## config.mk

```make
export PLATFORM = ihp-sg13g2
export DESIGN_NAME = jk_bank_arbiter_flat
export DESIGN_NICKNAME = d
export VERILOG_FILES = /design/src/rtl/jk_bank_arbiter_if.sv /design/src/rtl/jk_bank_arbiter.sv /design/src/flat_wrapper.sv
export SDC_FILE = /design/constraint.sdc
export NUM_CORES = 1
export LEC_CHECK = 0
export BUFFER_PORTS_ARGS = -buffer_cell sg13g2_buf_2
export CAP_MARGIN = 20
export CORE_MARGIN = 18
export CORE_UTILIZATION = 45
export DETAILED_ROUTE_END_ITERATION = 6
export PLACE_DENSITY = 0.74
export SKIP_LAST_GASP = 1
export SLEW_MARGIN = 20
export SYNTH_ARGS = -nofsm -noshare
export SYNTH_HDL_FRONTEND = slang
export SYNTH_SLANG_ARGS = --single-unit
```

## constraint.sdc

```tcl
create_clock -name clk -period 1.2 [get_ports clk]
set_clock_uncertainty 0.2 [all_clocks]
set_input_delay 0.06 -clock clk [delete_from_list [all_inputs] [get_ports clk]]
set_output_delay 0.06 -clock clk [all_outputs]
set_load 0.05 [all_outputs]
```

## src/rtl/jk_bank_arbiter_if.sv

```systemverilog
// jk_bank_arbiter_if: groups the requester command bus and the bank
// status outputs of jk_bank_arbiter.
//   req  [NREQ]       level request per requester
//   op   [2*NREQ]     per-requester JK command, {J,K} at [2i+1:2i]
//   idx  [IDXW*NREQ]  per-requester target bit index
//   gnt  [NREQ]       one-hot grant pulse when a command is applied
//   busy              command being applied
//   err               out-of-range index pulse, aligned with gnt
//   q/qn [NBITS]      bank state and its complement
// master: requester side; slave: the arbiter.
interface jk_bank_arbiter_if #(
    parameter int NREQ  = 4,
    parameter int NBITS = 6,
    parameter int IDXW  = 3
);
    logic [NREQ-1:0]      req;
    logic [2*NREQ-1:0]    op;
    logic [IDXW*NREQ-1:0] idx;
    logic [NREQ-1:0]      gnt;
    logic                 busy;
    logic                 err;
    logic [NBITS-1:0]     q;
    logic [NBITS-1:0]     qn;

    modport master (
        output req, op, idx,
        input  gnt, busy, err, q, qn
    );

    modport slave (
        input  req, op, idx,
        output gnt, busy, err, q, qn
    );
endinterface

```

## src/rtl/jk_bank_arbiter.sv

```systemverilog
// jk_bank_arbiter: bank of NBITS JK storage bits shared by NREQ requesters.
// A round-robin arbiter picks one pending request in IDLE, captures its
// command, and the APPLY state commits it to the bank and grants.
//   clk  rising-edge clock
//   rst  asynchronous active-high reset
//   bus  jk_bank_arbiter_if slave modport (req/op/idx in; gnt/busy/err/q/qn out)
module jk_bank_arbiter #(
    parameter int NREQ  = 4,
    parameter int NBITS = 6,
    parameter int IDXW  = 3
) (
    input  logic            clk,
    input  logic            rst,
    jk_bank_arbiter_if.slave bus
);
    localparam int PW = (NREQ > 1) ? $clog2(NREQ) : 1;
    localparam int unsigned NB = NBITS;
    localparam logic [PW-1:0] LAST = PW'(NREQ - 1);

    localparam logic [0:0] IDLE  = 1'b0;
    localparam logic [0:0] APPLY = 1'b1;

    logic [0:0]       state;
    logic [PW-1:0]    ptr;
    logic [PW-1:0]    w_c;
    logic [1:0]       op_c;
    logic [IDXW-1:0]  idx_c;
    logic [NBITS-1:0] q_r;
    logic [NBITS-1:0] q_next;
    logic [NREQ-1:0]  gnt_r;
    logic             busy_r;
    logic             err_r;
    logic             idx_ok;

    logic             win_vld;
    logic [PW-1:0]    win_c;
    logic [1:0]       win_op;
    logic [IDXW-1:0]  win_idx;

    // Round-robin scan as two ascending passes: indices at or above ptr
    // first, then the wrapped-around indices below ptr.
    always_comb begin
        win_vld = 1'b0;
        win_c   = '0;
        win_op  = '0;
        win_idx = '0;
        for (int unsigned i = 0; i < NREQ; i++) begin
            if (!win_vld && bus.req[i] && (PW'(i) >= ptr)) begin
                win_vld = 1'b1;
                win_c   = PW'(i);
                win_op  = bus.op[2*i +: 2];
                win_idx = bus.idx[IDXW*i +: IDXW];
            end
        end
        for (int unsigned i = 0; i < NREQ; i++) begin
            if (!win_vld && bus.req[i] && (PW'(i) < ptr)) begin
                win_vld = 1'b1;
                win_c   = PW'(i);
                win_op  = bus.op[2*i +: 2];
                win_idx = bus.idx[IDXW*i +: IDXW];
            end
        end
    end

    assign idx_ok = (32'(idx_c) < NB);

    // Next bank value: only the addressed bit can change; an out-of-range
    // index matches no bit, leaving the bank untouched.
    always_comb begin
        q_next = q_r;
        for (int unsigned b = 0; b < NBITS; b++) begin
            if (32'(idx_c) == b) begin
                case (op_c)
                    2'b10:   q_next[b] = 1'b1;
                    2'b01:   q_next[b] = 1'b0;
                    2'b11:   q_next[b] = ~q_r[b];
                    default: q_next[b] = q_r[b];
                endcase
            end
        end
    end

    always_ff @(posedge clk or posedge rst) begin
        if (rst) begin
            state  <= IDLE;
            ptr    <= '0;
            w_c    <= '0;
            op_c   <= '0;
            idx_c  <= '0;
            q_r    <= '0;
            gnt_r  <= '0;
            busy_r <= 1'b0;
            err_r  <= 1'b0;
        end else begin
            gnt_r <= '0;
            err_r <= 1'b0;
            if (state == IDLE) begin
                if (win_vld) begin
                    w_c    <= win_c;
                    op_c   <= win_op;
                    idx_c  <= win_idx;
                    state  <= APPLY;
                    busy_r <= 1'b1;
                end
            end else begin
                q_r    <= q_next;
                gnt_r  <= {{(NREQ-1){1'b0}}, 1'b1} << w_c;
                err_r  <= ~idx_ok;
                ptr    <= (w_c == LAST) ? '0 : w_c + 1'b1;
                state  <= IDLE;
                busy_r <= 1'b0;
            end
        end
    end

    assign bus.gnt  = gnt_r;
    assign bus.busy = busy_r;
    assign bus.err  = err_r;
    assign bus.q    = q_r;
    assign bus.qn   = ~q_r;
endmodule

```

## src/flat_wrapper.sv

```systemverilog
// flat-port wrapper written by rule: the top's interface ports become plain ports
module jk_bank_arbiter_flat 
#(
    parameter int NREQ  = 4,
    parameter int NBITS = 6,
    parameter int IDXW  = 3
)
  (clk, rst, bus_req, bus_op, bus_idx, bus_gnt, bus_busy, bus_err, bus_q, bus_qn);
  jk_bank_arbiter_if #(.NREQ(NREQ), .NBITS(NBITS), .IDXW(IDXW)) bus_i ();
  input  logic clk;
  input  logic rst;
  input wire logic [$bits(bus_i.req)-1:0] bus_req;
  input wire logic [$bits(bus_i.op)-1:0] bus_op;
  input wire logic [$bits(bus_i.idx)-1:0] bus_idx;
  output wire logic [$bits(bus_i.gnt)-1:0] bus_gnt;
  output wire logic [$bits(bus_i.busy)-1:0] bus_busy;
  output wire logic [$bits(bus_i.err)-1:0] bus_err;
  output wire logic [$bits(bus_i.q)-1:0] bus_q;
  output wire logic [$bits(bus_i.qn)-1:0] bus_qn;
  assign bus_i.req = bus_req;
  assign bus_i.op = bus_op;
  assign bus_i.idx = bus_idx;
  assign bus_gnt = bus_i.gnt;
  assign bus_busy = bus_i.busy;
  assign bus_err = bus_i.err;
  assign bus_q = bus_i.q;
  assign bus_qn = bus_i.qn;
  jk_bank_arbiter #(.NREQ(NREQ), .NBITS(NBITS), .IDXW(IDXW)) u_core (.clk(clk), .rst(rst), .bus(bus_i));
endmodule
```

### Word level (Yosys, flattened, before mapping)

Index checks and enable logic that the tools add are counted.
Widths: inputs -> output; s select.

* add/subtract/negate cells: 1
* order comparisons: 7
* equal/unequal tests: 9
* shifts and indexed selects: 1
* multiplexer cells: 40
* bitwise operators: 9
* reductions and logical operators: 28

Operators by type and width (number)
* $mux 2: 13
* $mux 3: 7
* $pmux 1 s3: 6
* $reduce_and 3->1: 6
* $mux 1: 13
* $logic_and 1x1->1: 12
* $not 1->1: 8
* $eq 2x2->1 const B: 3
* $eq 3x2->1 const B: 2
* $eq 3x3->1 const B: 2
* $logic_not 1->1: 6
* $not 6->6: 1
* $ge 1x2->1 const A: 2
* $lt 1x2->1 const A: 2
* $mux 4: 1
* $shl 1x2->4 const A: 1
* $eq 3x1->1 const B: 1
* $logic_not 3->1: 1
* $lt 3x3->1 const B: 1
* $reduce_bool 3->1: 1
* $add 2x1->2 const B: 1
* $eq 2x1->1 const B: 1
* $ge 2x2->1 const A: 1
* $lt 2x2->1 const A: 1
* 2 further kinds: 2

* register bits after elaboration: 22
* input bits: 26
* output and inout bits: 18
* logic and storage cells: 109

### Longest topological paths before layout

Gate-level depths: netlist of run 1.

* word-level depth: 28
* depth in mapped cells: 6

### Worst setup path before layout of run 1

Ideal clock, no wire load.

* kind: register to register
* start point: register u_core.state
* end point: register u_core.q_r[2], in the netlist u_core.bus.q[2]
* library setup time: 124 ps
* data arrival time: 715 ps
* path slack: 161 ps
* stages on the path, launching flop included: 6
* path buffers: 1
* clock period less this slack: 1039 ps
* cell sequence: dfrbpq_1 -> buf_8 -> nor2b_1 -> o21ai_1 -> nor3_1 -> mux2_1

* word-level cells in the longest chain between the ends: 1

Ends and longest elaborated chain
* from (decl): line jk_bank_arbiter.sv:23 `logic [0:0] state;`
* from (signal assigned): line jk_bank_arbiter.sv:85 `state <= IDLE;`
* from (signal assigned): line jk_bank_arbiter.sv:102 `state <= APPLY;`
* from (signal assigned): line jk_bank_arbiter.sv:110 `state <= IDLE;`
* $reduce_and 3->1 (no source line)
* to (signal assigned): line jk_bank_arbiter.sv:106 `q_r <= q_next;`
* to (decl): line jk_bank_arbiter.sv:28 `logic [NBITS-1:0] q_r;`

No other way between the ends.
A chain may end at the register's enable or synchronous reset.

### Worst setup path in the final report of run 1

* start point: input bus_req[1]
* end point: register u_core.w_c[0]

* word-level cells in the longest chain between the ends: 23
* elaborated cells between the ends (all ways): 29

Ends and longest elaborated chain
* from (decl): line flat_wrapper.sv:12 `input wire logic [$bits(bus_i.req)-1:0] bus_req;`
* $logic_and 1x1->1 (2 in a row): line jk_bank_arbiter.sv:48 `if (!win_vld && bus.req[i] && (PW'(i) >= ptr)) begin`
* $mux 1: line jk_bank_arbiter.sv:48
* $logic_not 1->1: line jk_bank_arbiter.sv:48
* $logic_and 1x1->1 (2 in a row): line jk_bank_arbiter.sv:48
* $mux 1: line jk_bank_arbiter.sv:48
* $logic_not 1->1: line jk_bank_arbiter.sv:48
* $logic_and 1x1->1: line jk_bank_arbiter.sv:48
* $mux 1: line jk_bank_arbiter.sv:48
* [3 not listed]
* $mux 1: line jk_bank_arbiter.sv:56 `if (!win_vld && bus.req[i] && (PW'(i) < ptr)) begin`
* $logic_not 1->1: line jk_bank_arbiter.sv:56
* $logic_and 1x1->1 (2 in a row): line jk_bank_arbiter.sv:56
* $mux 1: line jk_bank_arbiter.sv:56
* $logic_not 1->1: line jk_bank_arbiter.sv:56
* $logic_and 1x1->1 (2 in a row): line jk_bank_arbiter.sv:56
* $mux 1: line jk_bank_arbiter.sv:56
* $reduce_and 2->1 (no source line)
* to (signal assigned): line jk_bank_arbiter.sv:99 `w_c <= win_c;`
* to (decl): line jk_bank_arbiter.sv:25 `logic [PW-1:0] w_c;`

Several ways; a longest one is shown, not always the timed one.

==> results of run 1 <==
[routing by layer]
| metal | vias up | routed length, um | global-route usage (%) | part of all wire, % |
|---|---|---|---|---|
| Metal5 | - | 4 | 0 | 0.084 |
| Metal1 | 606 | - | - | - |
| Metal4 | 3 | 336 | 0.695 | 7.1 |
| Metal3 | 59 | 1970 | 8.73 | 41 |
| Metal2 | 527 | 2450 | 17.6 | 52 |
[registers in the layout, indices dropped and copies added, names as in the netlist]
register,cells
u_core.idx_c,3
u_core.bus.gnt,4
u_core.w_c,2
u_core.op_c,2
u_core.state,1
u_core.bus.busy,1
u_core.bus.err,1
u_core.ptr,2
u_core.bus.q,6
[placed cells by master (no fill, tap or decap), drive strengths merged]
cell	netlist	layout
nor4	1	1
a22oi	10	10
o21ai	20	20
or2	1	1
nand3	3	3
mux2	1	1
nand2b	1	1
nor2b	3	3
xnor2	1	1
a21oi	8	8
dlygate4sd3	0	22
a21o	1	1
or3	1	1
and2	2	2
nand2	5	5
nor2	12	12
buf	2	58
inv	20	22
dfrbpq	22	22
nor3	4	4
a221oi	5	5
[final timing paths]
kind                            cells past startpoint            start               to  slack, ps
worst max-delay path                                7       bus_req[1]    u_core.w_c[0]         30
worst min-delay path                                4       bus_req[3]  u_core.bus.busy          3
worst max register to register                      5    u_core.ptr[0]  u_core.idx_c[0]         50
worst min register to register                      2  u_core.bus.busy  u_core.bus.busy        100
max in group asynchronous                           4              rst  u_core.bus.q[3]        190
min in group asynchronous                           3              rst    u_core.ptr[0]        340
[metrics by stage]
step           power, mW  instances  utilization, %  hold WS (ps)
2_1_floorplan       2.39        123               -         -1.81
3_3_place_gp        2.70        170            56.6          69.0
3_5_place_dp        2.74        170            56.6          74.6
4_1_cts             3.01        199            66.4         -75.6
5_1_grt             3.21        203            67.9          26.4
6_report            3.05        203            67.9          3.43
[repair_timing]
item / in CTS / in global routing
endpoints found under the hold margin: 9 / 1
resized for setup: 0 / 5
setup buffers: 0 / 4
hold buffers: 22 / 1
setup endpoints to repair: 0 / 6
[logic make-up after synthesis]
group / after synthesis / share of synthesized area [%]
buffers and inverters: 22 / 7.30
AOI/OAI and AO/OA: 44 / 22.8
xor gates and xnor gates: 1 / 0.721
DFF: 22 / 53.5
muxes: 1 / 0.901
and+or+nand+nor: 33 / 14.8
[critical path, stage by stage]
cell	delay (ps)
sg13g2_buf_2	70
sg13g2_dlygate4sd3_1	390
sg13g2_nor4_2	140
sg13g2_or2_2	200
sg13g2_inv_2	70
sg13g2_o21ai_1	60
sg13g2_o21ai_1	60
[power groups by stage]
stage | Sequential [mW] | Clock [mW] | Combinational, mW
6_report | 1.58 | 0.231 | 1.24
5_1_grt | 1.61 | 0.269 | 1.33
4_1_cts | 1.57 | 0.240 | 1.20
3_5_place_dp | 1.59 | 0 | 1.15
3_3_place_gp | 1.57 | 0 | 1.13
2_1_floorplan | 1.80 | 0 | 0.584
[area by class of cell]
cell class                      instances  share of cell area, %
Inverter                               20                   3.83
Multi-Input combinational cell         79                   27.3
Clock inverter                          2                  0.376
Sequential cell                        22                   37.4
Timing Repair Buffer                   75                   29.5
Clock buffer                            5                   1.57
==> results.md, run 1 <==
- The H-tree was split into 2 levels.
- For this run, the number of Yosys warnings is 1.
- The layout overhead on the synthesized area is 43.6%.
- In the final layout, the multi-input gates occupy 789 sq um.
- Port buffering added 43 buffers.
- For this design the ratio of total power to cell area is 1060 nW/um^2.
- The design received a total of 0 well taps at floorplan.
- The latest clock arrival within the worst-skew pair is 200 ps.
- The net total in the final layout is 229.
- The placed cell area is 2410 sq um.
- The count of filler cells inserted in the layout is 201.
- The run finished with clean final reports.
- The worst supply voltage drop on vdd is 9.16 mV.
- The tree built by TritonCTS fans out to 22 sinks.
- The routed wire length is 4760 um.
- Counting every net in the synthesized netlist gives 149.
- The worst setup path category is input port to flip-flop.
- The floorplan step defined a die boundary enclosing 10,600 sq um.
- The clock-pin slew on the worst setup and hold paths is 60 ps.
- The tool flagged a number of max-cap violations equal to 0.
- The count of antenna diodes in the layout is 0.
- The half-perimeter wire length after detailed placement is 3410 um.
- The detail route stage leaves a number of antenna-violating nets equal to 0.
- The horizontal die dimension is 103 um.
- The total core area is 4260 sq um.
- For the pin with the worst max-slew slack, the measured transition is 274 ps.
- The count of pins over their slew limit is 0.
- The detailed router placed 1,195 vias in this run.
- The sequential cell area in the final layout is 1080 sq um.
- The clock network accounts for 7.6% of the total power.
- Internal power comes to 1.92 mW.
- The number of max-fanout violations in the final report is 0.
- The post-synthesis cell area is 2010 sq um.
- The largest driver fanout on the critical path is 8.
- The class of the most critical hold timing path is input port to flip-flop.
- The switching fraction of total power is 37.1%.
- The number of synthesized register bits is 22.
- In this run, the number of DRC markers left after iteration 0 of detailed routing was 85.
- The data arrival time of the critical path is 1050 ps.
- The global-route wire length before repair is 7290 um.
- The routed length per instance is 23.5 um.
- The register area share after synthesis is 53.5%.
- The number of global-route vias before repair is 1,137.
- The combinational power share is 40.8%.
- The most used flip-flop cell after synthesis is sg13g2_dfrbpq_1.
- Sorting the synthesized cells by area gives the leading types as sg13g2_dfrbpq_1 54%, sg13g2_o21ai_1 9.0%, sg13g2_inv_1 5.4%.
- Once routing completed, OpenROAD measured the worst setup slack at 27.6 ps.
- The number of vias per cell after detailed routing is 5.89.
- TritonCTS built the clock tree.
- For this run, design rule violations remaining after detail routing come to 0.
- The fraction of synthesized cell area taken by the top area cell type is 53.5%.
- Counting every instance in the synthesized netlist gives 123.
- Summed over all cells, the static leakage comes to 108 nW.
- In this run, CTS created clock tree buffers numbering 5.
- The top cell type by total area after synthesis is sg13g2_dfrbpq_1.
- STA classifies the critical path startpoint as an input port.
- The clock period could shrink to 1170 ps.
- The worst setup path is captured at a flip-flop.
- The setup slack after placement is 38.0 ps.
- The final setup TNS is 0 ps.
- The congestion estimate from routability-driven global placement came to 0.611.
- Setup violations remaining at the end of the flow were counted as 0.
- The finished cells cover 2890 sq um.
- Ranked by instance count, the synthesized netlist is headed by 22 x sg13g2_dfrbpq_1, 20 x sg13g2_inv_1, 20 x sg13g2_o21ai_1.
- In this run the vertical extent of the chip is 103 um.
- The clock passes through at most 2 buffers.
- The share of layout cells above drive strength 1 is 29.1%.
- The relative slew slack is 89.1%.
- The length of the first detailed-routing pass in iterations is 4.
- The final number of hold-violating endpoints is 0.
- The I/O pin total is 44.
- Of the available clock period, the critical path in the final layout requires 97.7%.
- The residual overflow from global routing is 0.
- The all-layer global routing usage is 6.41%.
- The post-synthesis cell type count is 24.
- The switching power is 1.13 mW.
- The standard-cell row count is 17.
- The initial antenna violation count is 0.
- The most frequent cell after synthesis is sg13g2_dfrbpq_1.
- Entering global routing, the biggest net connects 9 pins.
- The initial core utilization is 47.3%.
- Sequential cells burn 51.7% of the power.
- A synthesized cell averages 16.4 sq um.
- For the worst setup path, the data required time is 1080 ps.
- The cell sitting at the root of the clock tree is a sg13g2_buf_2.
- Timing would allow up to 853 MHz.
Power figures use the tool's default switching activity.
==> inputs of run 2 (changes only) <==
Settings changed: HOLD_SLACK_MARGIN set to 0.15.
Clock period 1.2 ns to 1.4 ns, I/O delays scaled along.
==> results.md, run 2 (synthesis gave the netlist of run 1 again) <==
- Status: complete, no violations (unchanged).
- The part of the power in the clock network came to 7.4% (was 7.6%).
- The all-layer global routing usage is 7.12% (was 6.41%).
- The number of levels the H-tree was split into is 2 (unchanged).
- The global-route wire length before repair is 8090 um (was 7290 um).
- The number of global-route vias before repair is 1,223 (was 1,137).
- The remaining antenna violation count was 0 (unchanged).
- The worst reg2reg path endpoint is u_core.bus.err (was u_core.idx_c[0]).
- The max-capacitance violation count came to 0 (unchanged).
- The slew at the pin with the worst max-slew slack is 230 ps (was 274 ps).
- The number of flip-flops in the largest register is 6 (unchanged).
- The data arrival time of the critical path is 1260 ps (was 1050 ps).
- The count of antenna diodes in the layout came to 0 (unchanged).
- The critical path capture point type is a flip-flop (unchanged).
- The capturing instance or port of the critical path is u_core.bus.err (was u_core.w_c[0]).
- The total core area was 4260 sq um (unchanged).
- The launching instance or port of the critical path is u_core.idx_c[2] (was bus_req[1]).
- Most used cells in the layout excluding fill and tap cells: 48 x sg13g2_buf_2, 35 x sg13g2_dlygate4sd3_1, 22 x sg13g2_inv_1 (was 48 x sg13g2_buf_2, 22 x sg13g2_dlygate4sd3_1, 21 x sg13g2_inv_1).
- The final number of hold-violating endpoints is 0 (unchanged).
- Sequence of cells on the critical path: dlygate4sd3_1 -> nand2_1 -> dlygate4sd3_1 -> nor2_1 (was buf_2 -> dlygate4sd3_1 -> nor4_2 -> or2_2 -> inv_2 -> o21ai_1 -> o21ai_1).
- Dividing the final minimum period by the clock period gives 99.1%.
- The count of buffers from port buffering is 43 (unchanged).
- The total power consumption of the routed design was 2.73 mW (was 3.05 mW).
- The routed length per instance is 23.9 um (was 23.5 um).
- The setup slack of the worst register-to-register path is 10 ps (was 50 ps).
- The switching power was 0.982 mW (was 1.13 mW).
- The relative slew slack is 90.8% (was 89.1%).
- The CTS tree is built (unchanged).
- The data required time at the worst endpoint is 1280 ps (was 1080 ps).
- Setup repair after global routing could not meet its margin everywhere.
- The worst setup path category is flip-flop to flip-flop (was input port to flip-flop).
- The layout overhead on the synthesized area is 50.9% (was 43.6%).
- The horizontal die dimension was 103 um (unchanged).
- The slowest stage cell on the critical path is sg13g2_dlygate4sd3_1 (unchanged).
- The worst supply voltage drop on vdd came to 6.26 mV (was 9.16 mV).
- The Metal4 wire length was 354 um (was 336 um).
- The initial core utilization came to 47.3% (unchanged).
- The setup slack after layout is 12.7 ps (was 27.6 ps).
- The standard-cell row count came to 17 (unchanged).
- The pin count of the biggest net entering global routing is 9 (unchanged).
- The number of max-fanout violations in the final report was 0 (unchanged).
- The leading cell type in the layout, fill and taps excluded is sg13g2_buf_2 (unchanged).
- The half-perimeter wire length after detailed placement came to 3530 um (was 3410 um).
- The I/O pin total is 44 (unchanged).
- Counting I/O delays and the setup requirement, the final critical path takes 1390 ps.
- The count of pins over their slew limit is 0 (unchanged).
- The setup slack after placement is 244 ps (was 38.0 ps).
- The clock-pin slew on the worst setup and hold paths came to 70 ps (was 60 ps).
- The area used by multi-input combinational logic is 789 sq um (unchanged).
- The latest clock arrival within the worst-skew pair is 200 ps (about the same).
- The largest driver fanout on the critical path came to 2 (was 8).
- The die footprint was 10,600 sq um (unchanged).
- The top cell family by delay on the critical path is buffers and inverters (unchanged).
- The cell-internal power is 1.74 mW (was 1.92 mW).
- The height of the die came to 103 um (unchanged).
- The count of placed standard cells including taps is 169 (was 170).
- The length of the first detailed-routing pass in iterations came to 4 (unchanged).
- The final setup violation count is 0 (unchanged).
- The starting DRC count in detailed routing is 66 (was 85).
- The residual overflow from global routing was 0 (unchanged).
- The number of buffers on the longest clock path is 2 (unchanged).
- The static power due to leakage came to 104 nW (was 108 nW).
- The CTS sink count is 22 (unchanged).
- The number of vias per cell after detailed routing came to 5.92 (was 5.89).
- The final weighted congestion of routability-driven global placement is 0.580 (was 0.611).
- The number of logic stages on the critical path including buffering is 4 (was 7).
- The switching fraction of total power came to 36.0% (was 37.1%).
- The kind of start point of the critical path was a flip-flop (was input port).
- The inserted tap cell count is 0 (unchanged).
- The initial antenna violation count is 0 (unchanged).
- The number of remaining DRC errors came to 0 (unchanged).
- The share of layout cells above drive strength 1 is 25.9% (was 29.1%).
- The root buffer selected by CTS is sg13g2_buf_2 (unchanged).
- The net total in the final layout is 238 (was 229).
- The cell occurring most often along the worst timing path is sg13g2_dlygate4sd3_1 (was sg13g2_o21ai_1).
- The launching point of the worst reg2reg path was u_core.idx_c[2] (was u_core.ptr[0]).
- The routed wire length on Metal3 is 2050 um (was 1970 um).
- The final setup TNS is 0 ps (unchanged).
- The routed length on Metal2 came to 2660 um (was 2450 um).
- The uppermost metal layer occupied by signal nets is Metal4 (was Metal5).
- The combinational power share is 43.2% (was 40.8%).
- The number of buffers added by the clock tree synthesis step is 5 (unchanged).
- The total via count after detailed routing is 1,254 (was 1,195).
- The post-route non-filler standard cell count is 212 (was 203).
- The power density over the cells is 897 nW/um^2 (was 1060 nW/um^2).
- The depth of the worst register-to-register path is 4 (was 5).
- The count of filler cells inserted in the layout is 182 (was 201).
- The delay of the slowest cell on the worst path is 390 ps (about the same).
- For this run, the top clock speed supported by timing is 721 MHz.
- The sequential power share is 49.5% (was 51.7%).
- The class of the most critical hold timing path was flip-flop to flip-flop (was input port to flip-flop).
- The routed wire length is 5070 um (was 4760 um).
- The total buffers and inverters traversed by the critical path is 2 (was 3).
- The worst slack on hold paths is 128 ps (was 3.43 ps).
- The sequential cell area in the final layout was 1080 sq um (about the same).
-- run 2: worst min path at each step --
| stage | from | to | slack (ps) | depth (start not counted) |
|---|---|---|---|---|
| 3_3_place_gp | u_core.idx_c[2] | u_core.bus.err | 90 | 2 |
| 2_1_floorplan | bus_idx[0] | u_core.idx_c[0] | 8 | 2 |
| 3_5_place_dp | u_core.idx_c[2] | u_core.bus.err | 90 | 2 |
| 4_1_cts | u_core.w_c[1] | u_core.w_c[1] | 150 | 2 |
| 6_report | u_core.w_c[0] | u_core.ptr[0] | 130 | 1 |
| 5_1_grt | u_core.w_c[0] | u_core.bus.gnt[1] | 170 | 1 |
-- run 2: layer usage --
layer / track usage, % / vias to the layer above
Metal5: 0 / -
Metal4: 0.463 / 0
Metal3: 9.28 / 63
Metal2: 20.4 / 568
Metal1: - / 623
-- run 2: cell type report --
class	count	share of cell area (%)
sequential	22	35.5
timing repair buffer	84	33.1
multi-input combinational	79	26.0
inverter	20	3.58
clock buffer	5	1.49
clock inverter	2	0.358
-- run 2: what timing repair did --
action                                  in CTS  in global routing
resized for setup                            0                  1
setup buffers                                0                  1
endpoints found under the setup margin       0                  4
hold buffers                                36                  0
endpoints found under the hold margin       19                  0
-- run 2: stage by stage --
stage                     cell area, sq um  utilization [%]
final                                 3040             71.4
after global placement                2400             56.4
after detailed placement              2400             56.4
after global routing                  3040             71.4
after CTS                             3050             71.6
after floorplan                       2010                -
-- run 2: power groups by stage --
stage | Combinational (mW) | Sequential, mW | Clock, mW
after floorplan | 0.501 | 1.55 | 0
after global placement | 0.948 | 1.36 | 0
after detailed placement | 0.973 | 1.37 | 0
after CTS | 1.19 | 1.34 | 0.205
after global routing | 1.27 | 1.37 | 0.238
final | 1.18 | 1.35 | 0.201
==> inputs of run 3 (changes only) <==
Settings changed: CORE_MARGIN 18 to not set.
==> results.md, run 3 (synthesis gave the netlist of run 1 again) <==
- The count of buffers from port buffering is 43 (unchanged).
- The final setup TNS is 0 ps (unchanged).
- The post-route non-filler standard cell count came to 212 (unchanged).
- The cell-internal power came to 1.76 mW (was 1.74 mW).
- The total via count after detailed routing is 1,213 (was 1,254).
- The total power consumption of the routed design is 2.75 mW (was 2.73 mW).
- The kind of start point of the critical path is an input port (was flip-flop).
- The relative slew slack is 90.0% (was 90.8%).
- The delay of the slowest cell on the worst path is 380 ps (was 390 ps).
- The buffers inserted during post-CTS setup optimization is 0 (unchanged).
- The number of logic stages on the critical path including buffering is 5 (was 4).
- The die footprint is 10,400 sq um (was 10,600 sq um).
- The worst supply voltage drop on vdd came to 7.78 mV (was 6.26 mV).
- The pin count of the biggest net entering global routing is 9 (unchanged).
- The class of the most critical hold timing path is flip-flop to flip-flop (unchanged).
- The number of global-route vias before repair is 1,179 (was 1,223).
- The routed wire length was 5130 um (was 5070 um).
- The starting DRC count in detailed routing was 64 (was 66).
- The final number of hold-violating endpoints is 0 (unchanged).
- The half-perimeter wire length after detailed placement is 3400 um (was 3530 um).
- Status: complete, no violations (unchanged).
- The slowest stage cell on the critical path is sg13g2_dlygate4sd3_1 (unchanged).
- The inserted tap cell count is 0 (unchanged).
- The leading cell type in the layout, fill and taps excluded is sg13g2_buf_2 (unchanged).
- The switching fraction of total power is 36.2% (was 36.0%).
- The count of pins over their slew limit is 0 (unchanged).
- The all-layer global routing usage is 7.00% (was 7.12%).
- The final critical-path required period was 1310 ps (was 1390 ps).
- The count of antenna diodes in the layout came to 0 (unchanged).
- The number of flip-flops in the largest register is 6 (unchanged).
- The count of filler cells inserted in the layout is 203 (was 182).
- The latest clock arrival within the worst-skew pair is 200 ps (about the same).
- The combinational power share is 43.6% (was 43.2%).
- The post-cts resize count is 0 (unchanged).
- The net total in the final layout is 238 (unchanged).
- The number of vias per cell after detailed routing is 5.72 (was 5.92).
- The part of the power in the clock network is 7.4% (about the same).
- The number of max-fanout violations in the final report came to 0 (unchanged).
- The initial antenna violation count is 0 (unchanged).
- The top cell family by delay on the critical path is buffers and inverters (unchanged).
- The routed length per instance is 24.2 um (was 23.9 um).
- The critical path capture point type is a flip-flop (unchanged).
- The count of placed standard cells including taps is 169 (unchanged).
- The clock-pin slew on the worst setup and hold paths is 70 ps (about the same).
- The number of buffers on the longest clock path is 2 (unchanged).
- Sequence of cells on the critical path: dlygate4sd3_1 -> buf_2 -> nor4_2 -> a21oi_1 -> dlygate4sd3_1 (was dlygate4sd3_1 -> nand2_1 -> dlygate4sd3_1 -> nor2_1).
- The CTS tree is built (unchanged).
- The static power due to leakage is 99.2 nW (was 104 nW).
- The CTS sink count is 22 (unchanged).
- The initial core utilization came to 47.3% (unchanged).
- The largest driver fanout on the critical path is 7 (was 2).
- The sequential power share was 49.0% (was 49.5%).
- The number of cells on the worst hold path is 2 (was 1).
- The worst slack on hold paths is 142 ps (was 128 ps).
- The max-capacitance violation count is 0 (unchanged).
- The total buffers and inverters traversed by the critical path is 3 (was 2).
- The power density over the cells was 903 nW/um^2 (was 897 nW/um^2).
- The standard-cell row count is 17 (unchanged).
- The I/O pin total is 44 (unchanged).
- The height of the die came to 102 um (was 103 um).
- The data arrival time of the critical path was 1200 ps (was 1260 ps).
- The slew at the pin with the worst max-slew slack is 251 ps (was 230 ps).
- The share of layout cells above drive strength 1 is 25.5% (was 25.9%).
- The final setup violation count is 0 (unchanged).
- The root buffer selected by CTS is sg13g2_buf_2 (unchanged).
- The cell occurring most often along the worst timing path is sg13g2_dlygate4sd3_1 (unchanged).
- The length of the first detailed-routing pass in iterations is 4 (unchanged).
- The data required time at the worst endpoint is 1290 ps (was 1280 ps).
- The switching power is 0.995 mW (was 0.982 mW).
- The number of remaining DRC errors was 0 (unchanged).
- The fmax is 762 MHz (was 721 MHz).
- The remaining antenna violation count came to 0 (unchanged).
- The number of buffers added by the clock tree synthesis step is 5 (unchanged).
- The layout overhead on the synthesized area is 51.3% (was 50.9%).
- The worst setup path category is input port to flip-flop (was flip-flop to flip-flop).
- The share of the clock period used by the worst path is 93.8% (was 99.1%).
- The global-route wire length before repair is 8010 um (was 8090 um).
- The number of levels the H-tree was split into is 2 (unchanged).
- The total core area is 4260 sq um (unchanged).
- The residual overflow from global routing is 0 (unchanged).
- Most used cells in the layout excluding fill and tap cells: 48 x sg13g2_buf_2, 36 x sg13g2_dlygate4sd3_1, 22 x sg13g2_inv_1, 22 x sg13g2_dfrbpq_1, 20 x sg13g2_o21ai_1 (was 48 x sg13g2_buf_2, 35 x sg13g2_dlygate4sd3_1, 22 x sg13g2_inv_1).
- The depth of the worst register-to-register path is 5 (was 4).
- The horizontal die dimension is 102 um (was 103 um).
- The final weighted congestion of routability-driven global placement is 0.589 (was 0.580).
- Setup repair after global routing missed its margin: no (was yes).
==> run 3: cell types whose count changed in the layout (fill, tap and decap cells not counted), sizes merged <==
| cell | change |
|---|---|
| buf | -1 |
| dlygate4sd3 | +1 |
==> run 3: power by group through the flow <==
stage / registers (mW) / clock network (mW) / logic (mW)
5_1_grt: 1.37 / 0.234 / 1.29
3_3_place_gp: 1.36 / 0 / 0.949
6_report: 1.35 / 0.204 / 1.20
3_5_place_dp: 1.37 / 0 / 0.974
4_1_cts: 1.34 / 0.209 / 1.21
2_1_floorplan: 1.55 / 0 / 0.501
==> run 3: path summary, 6_finish.rpt <==
kind,startpoint,end,slack [ps]
hold reg to reg,u_core.idx_c[2],u_core.idx_c[2],140
min in group asynchronous,rst,u_core.w_c[1],370
setup reg to reg,u_core.ptr[1],u_core.op_c[1],190
max in group asynchronous,rst,u_core.bus.err,330
setup / recovery,bus_req[0],u_core.bus.busy,90
hold / removal,u_core.idx_c[2],u_core.idx_c[2],140
==> run 3: what timing repair did <==
action	in CTS	in global routing
endpoints found under the hold margin	23	0
setup endpoints to repair	0	3
hold buffers	37	0
==> run 3: area by class of cell <==
class / instances / area [sq um] / area share (%)
Clock buffer: 5 / 45.4 / 1.49
Clock inverter: 2 / 10.9 / 0.357
Sequential cell: 22 / 1080 / 35.4
Inverter: 20 / 109 / 3.57
Timing Repair Buffer: 84 / 1010 / 33.3
Multi-Input combinational cell: 79 / 789 / 25.9
==> run 3: worst min-delay path: cells and delay by family, from the launching register on <==
family          cells  cell delay [ps]
compound gates      1               60
buf+inv             1               40
flops               1              210
==> run 3: through the flow <==
step	setup WS (ps)	utilization, %	area, sq um
final	87.4	71.6	3050
after global routing	55.6	71.6	3050
after CTS	21.5	72.0	3060
after detailed placement	241	56.4	2400
after global placement	310	56.4	2400
after floorplan	361	-	2010
==> run 3: per-layer routing <==
layer   global-route usage (%)  up-vias  routed length, um  share of wire (%)
Metal1                       -      626                  -                  -
Metal2                    20.2      543               2940                 57
Metal3                    9.32       44               2030                 40
Metal4                       0        0                165                3.2
Metal5                       0        -                  0                  0
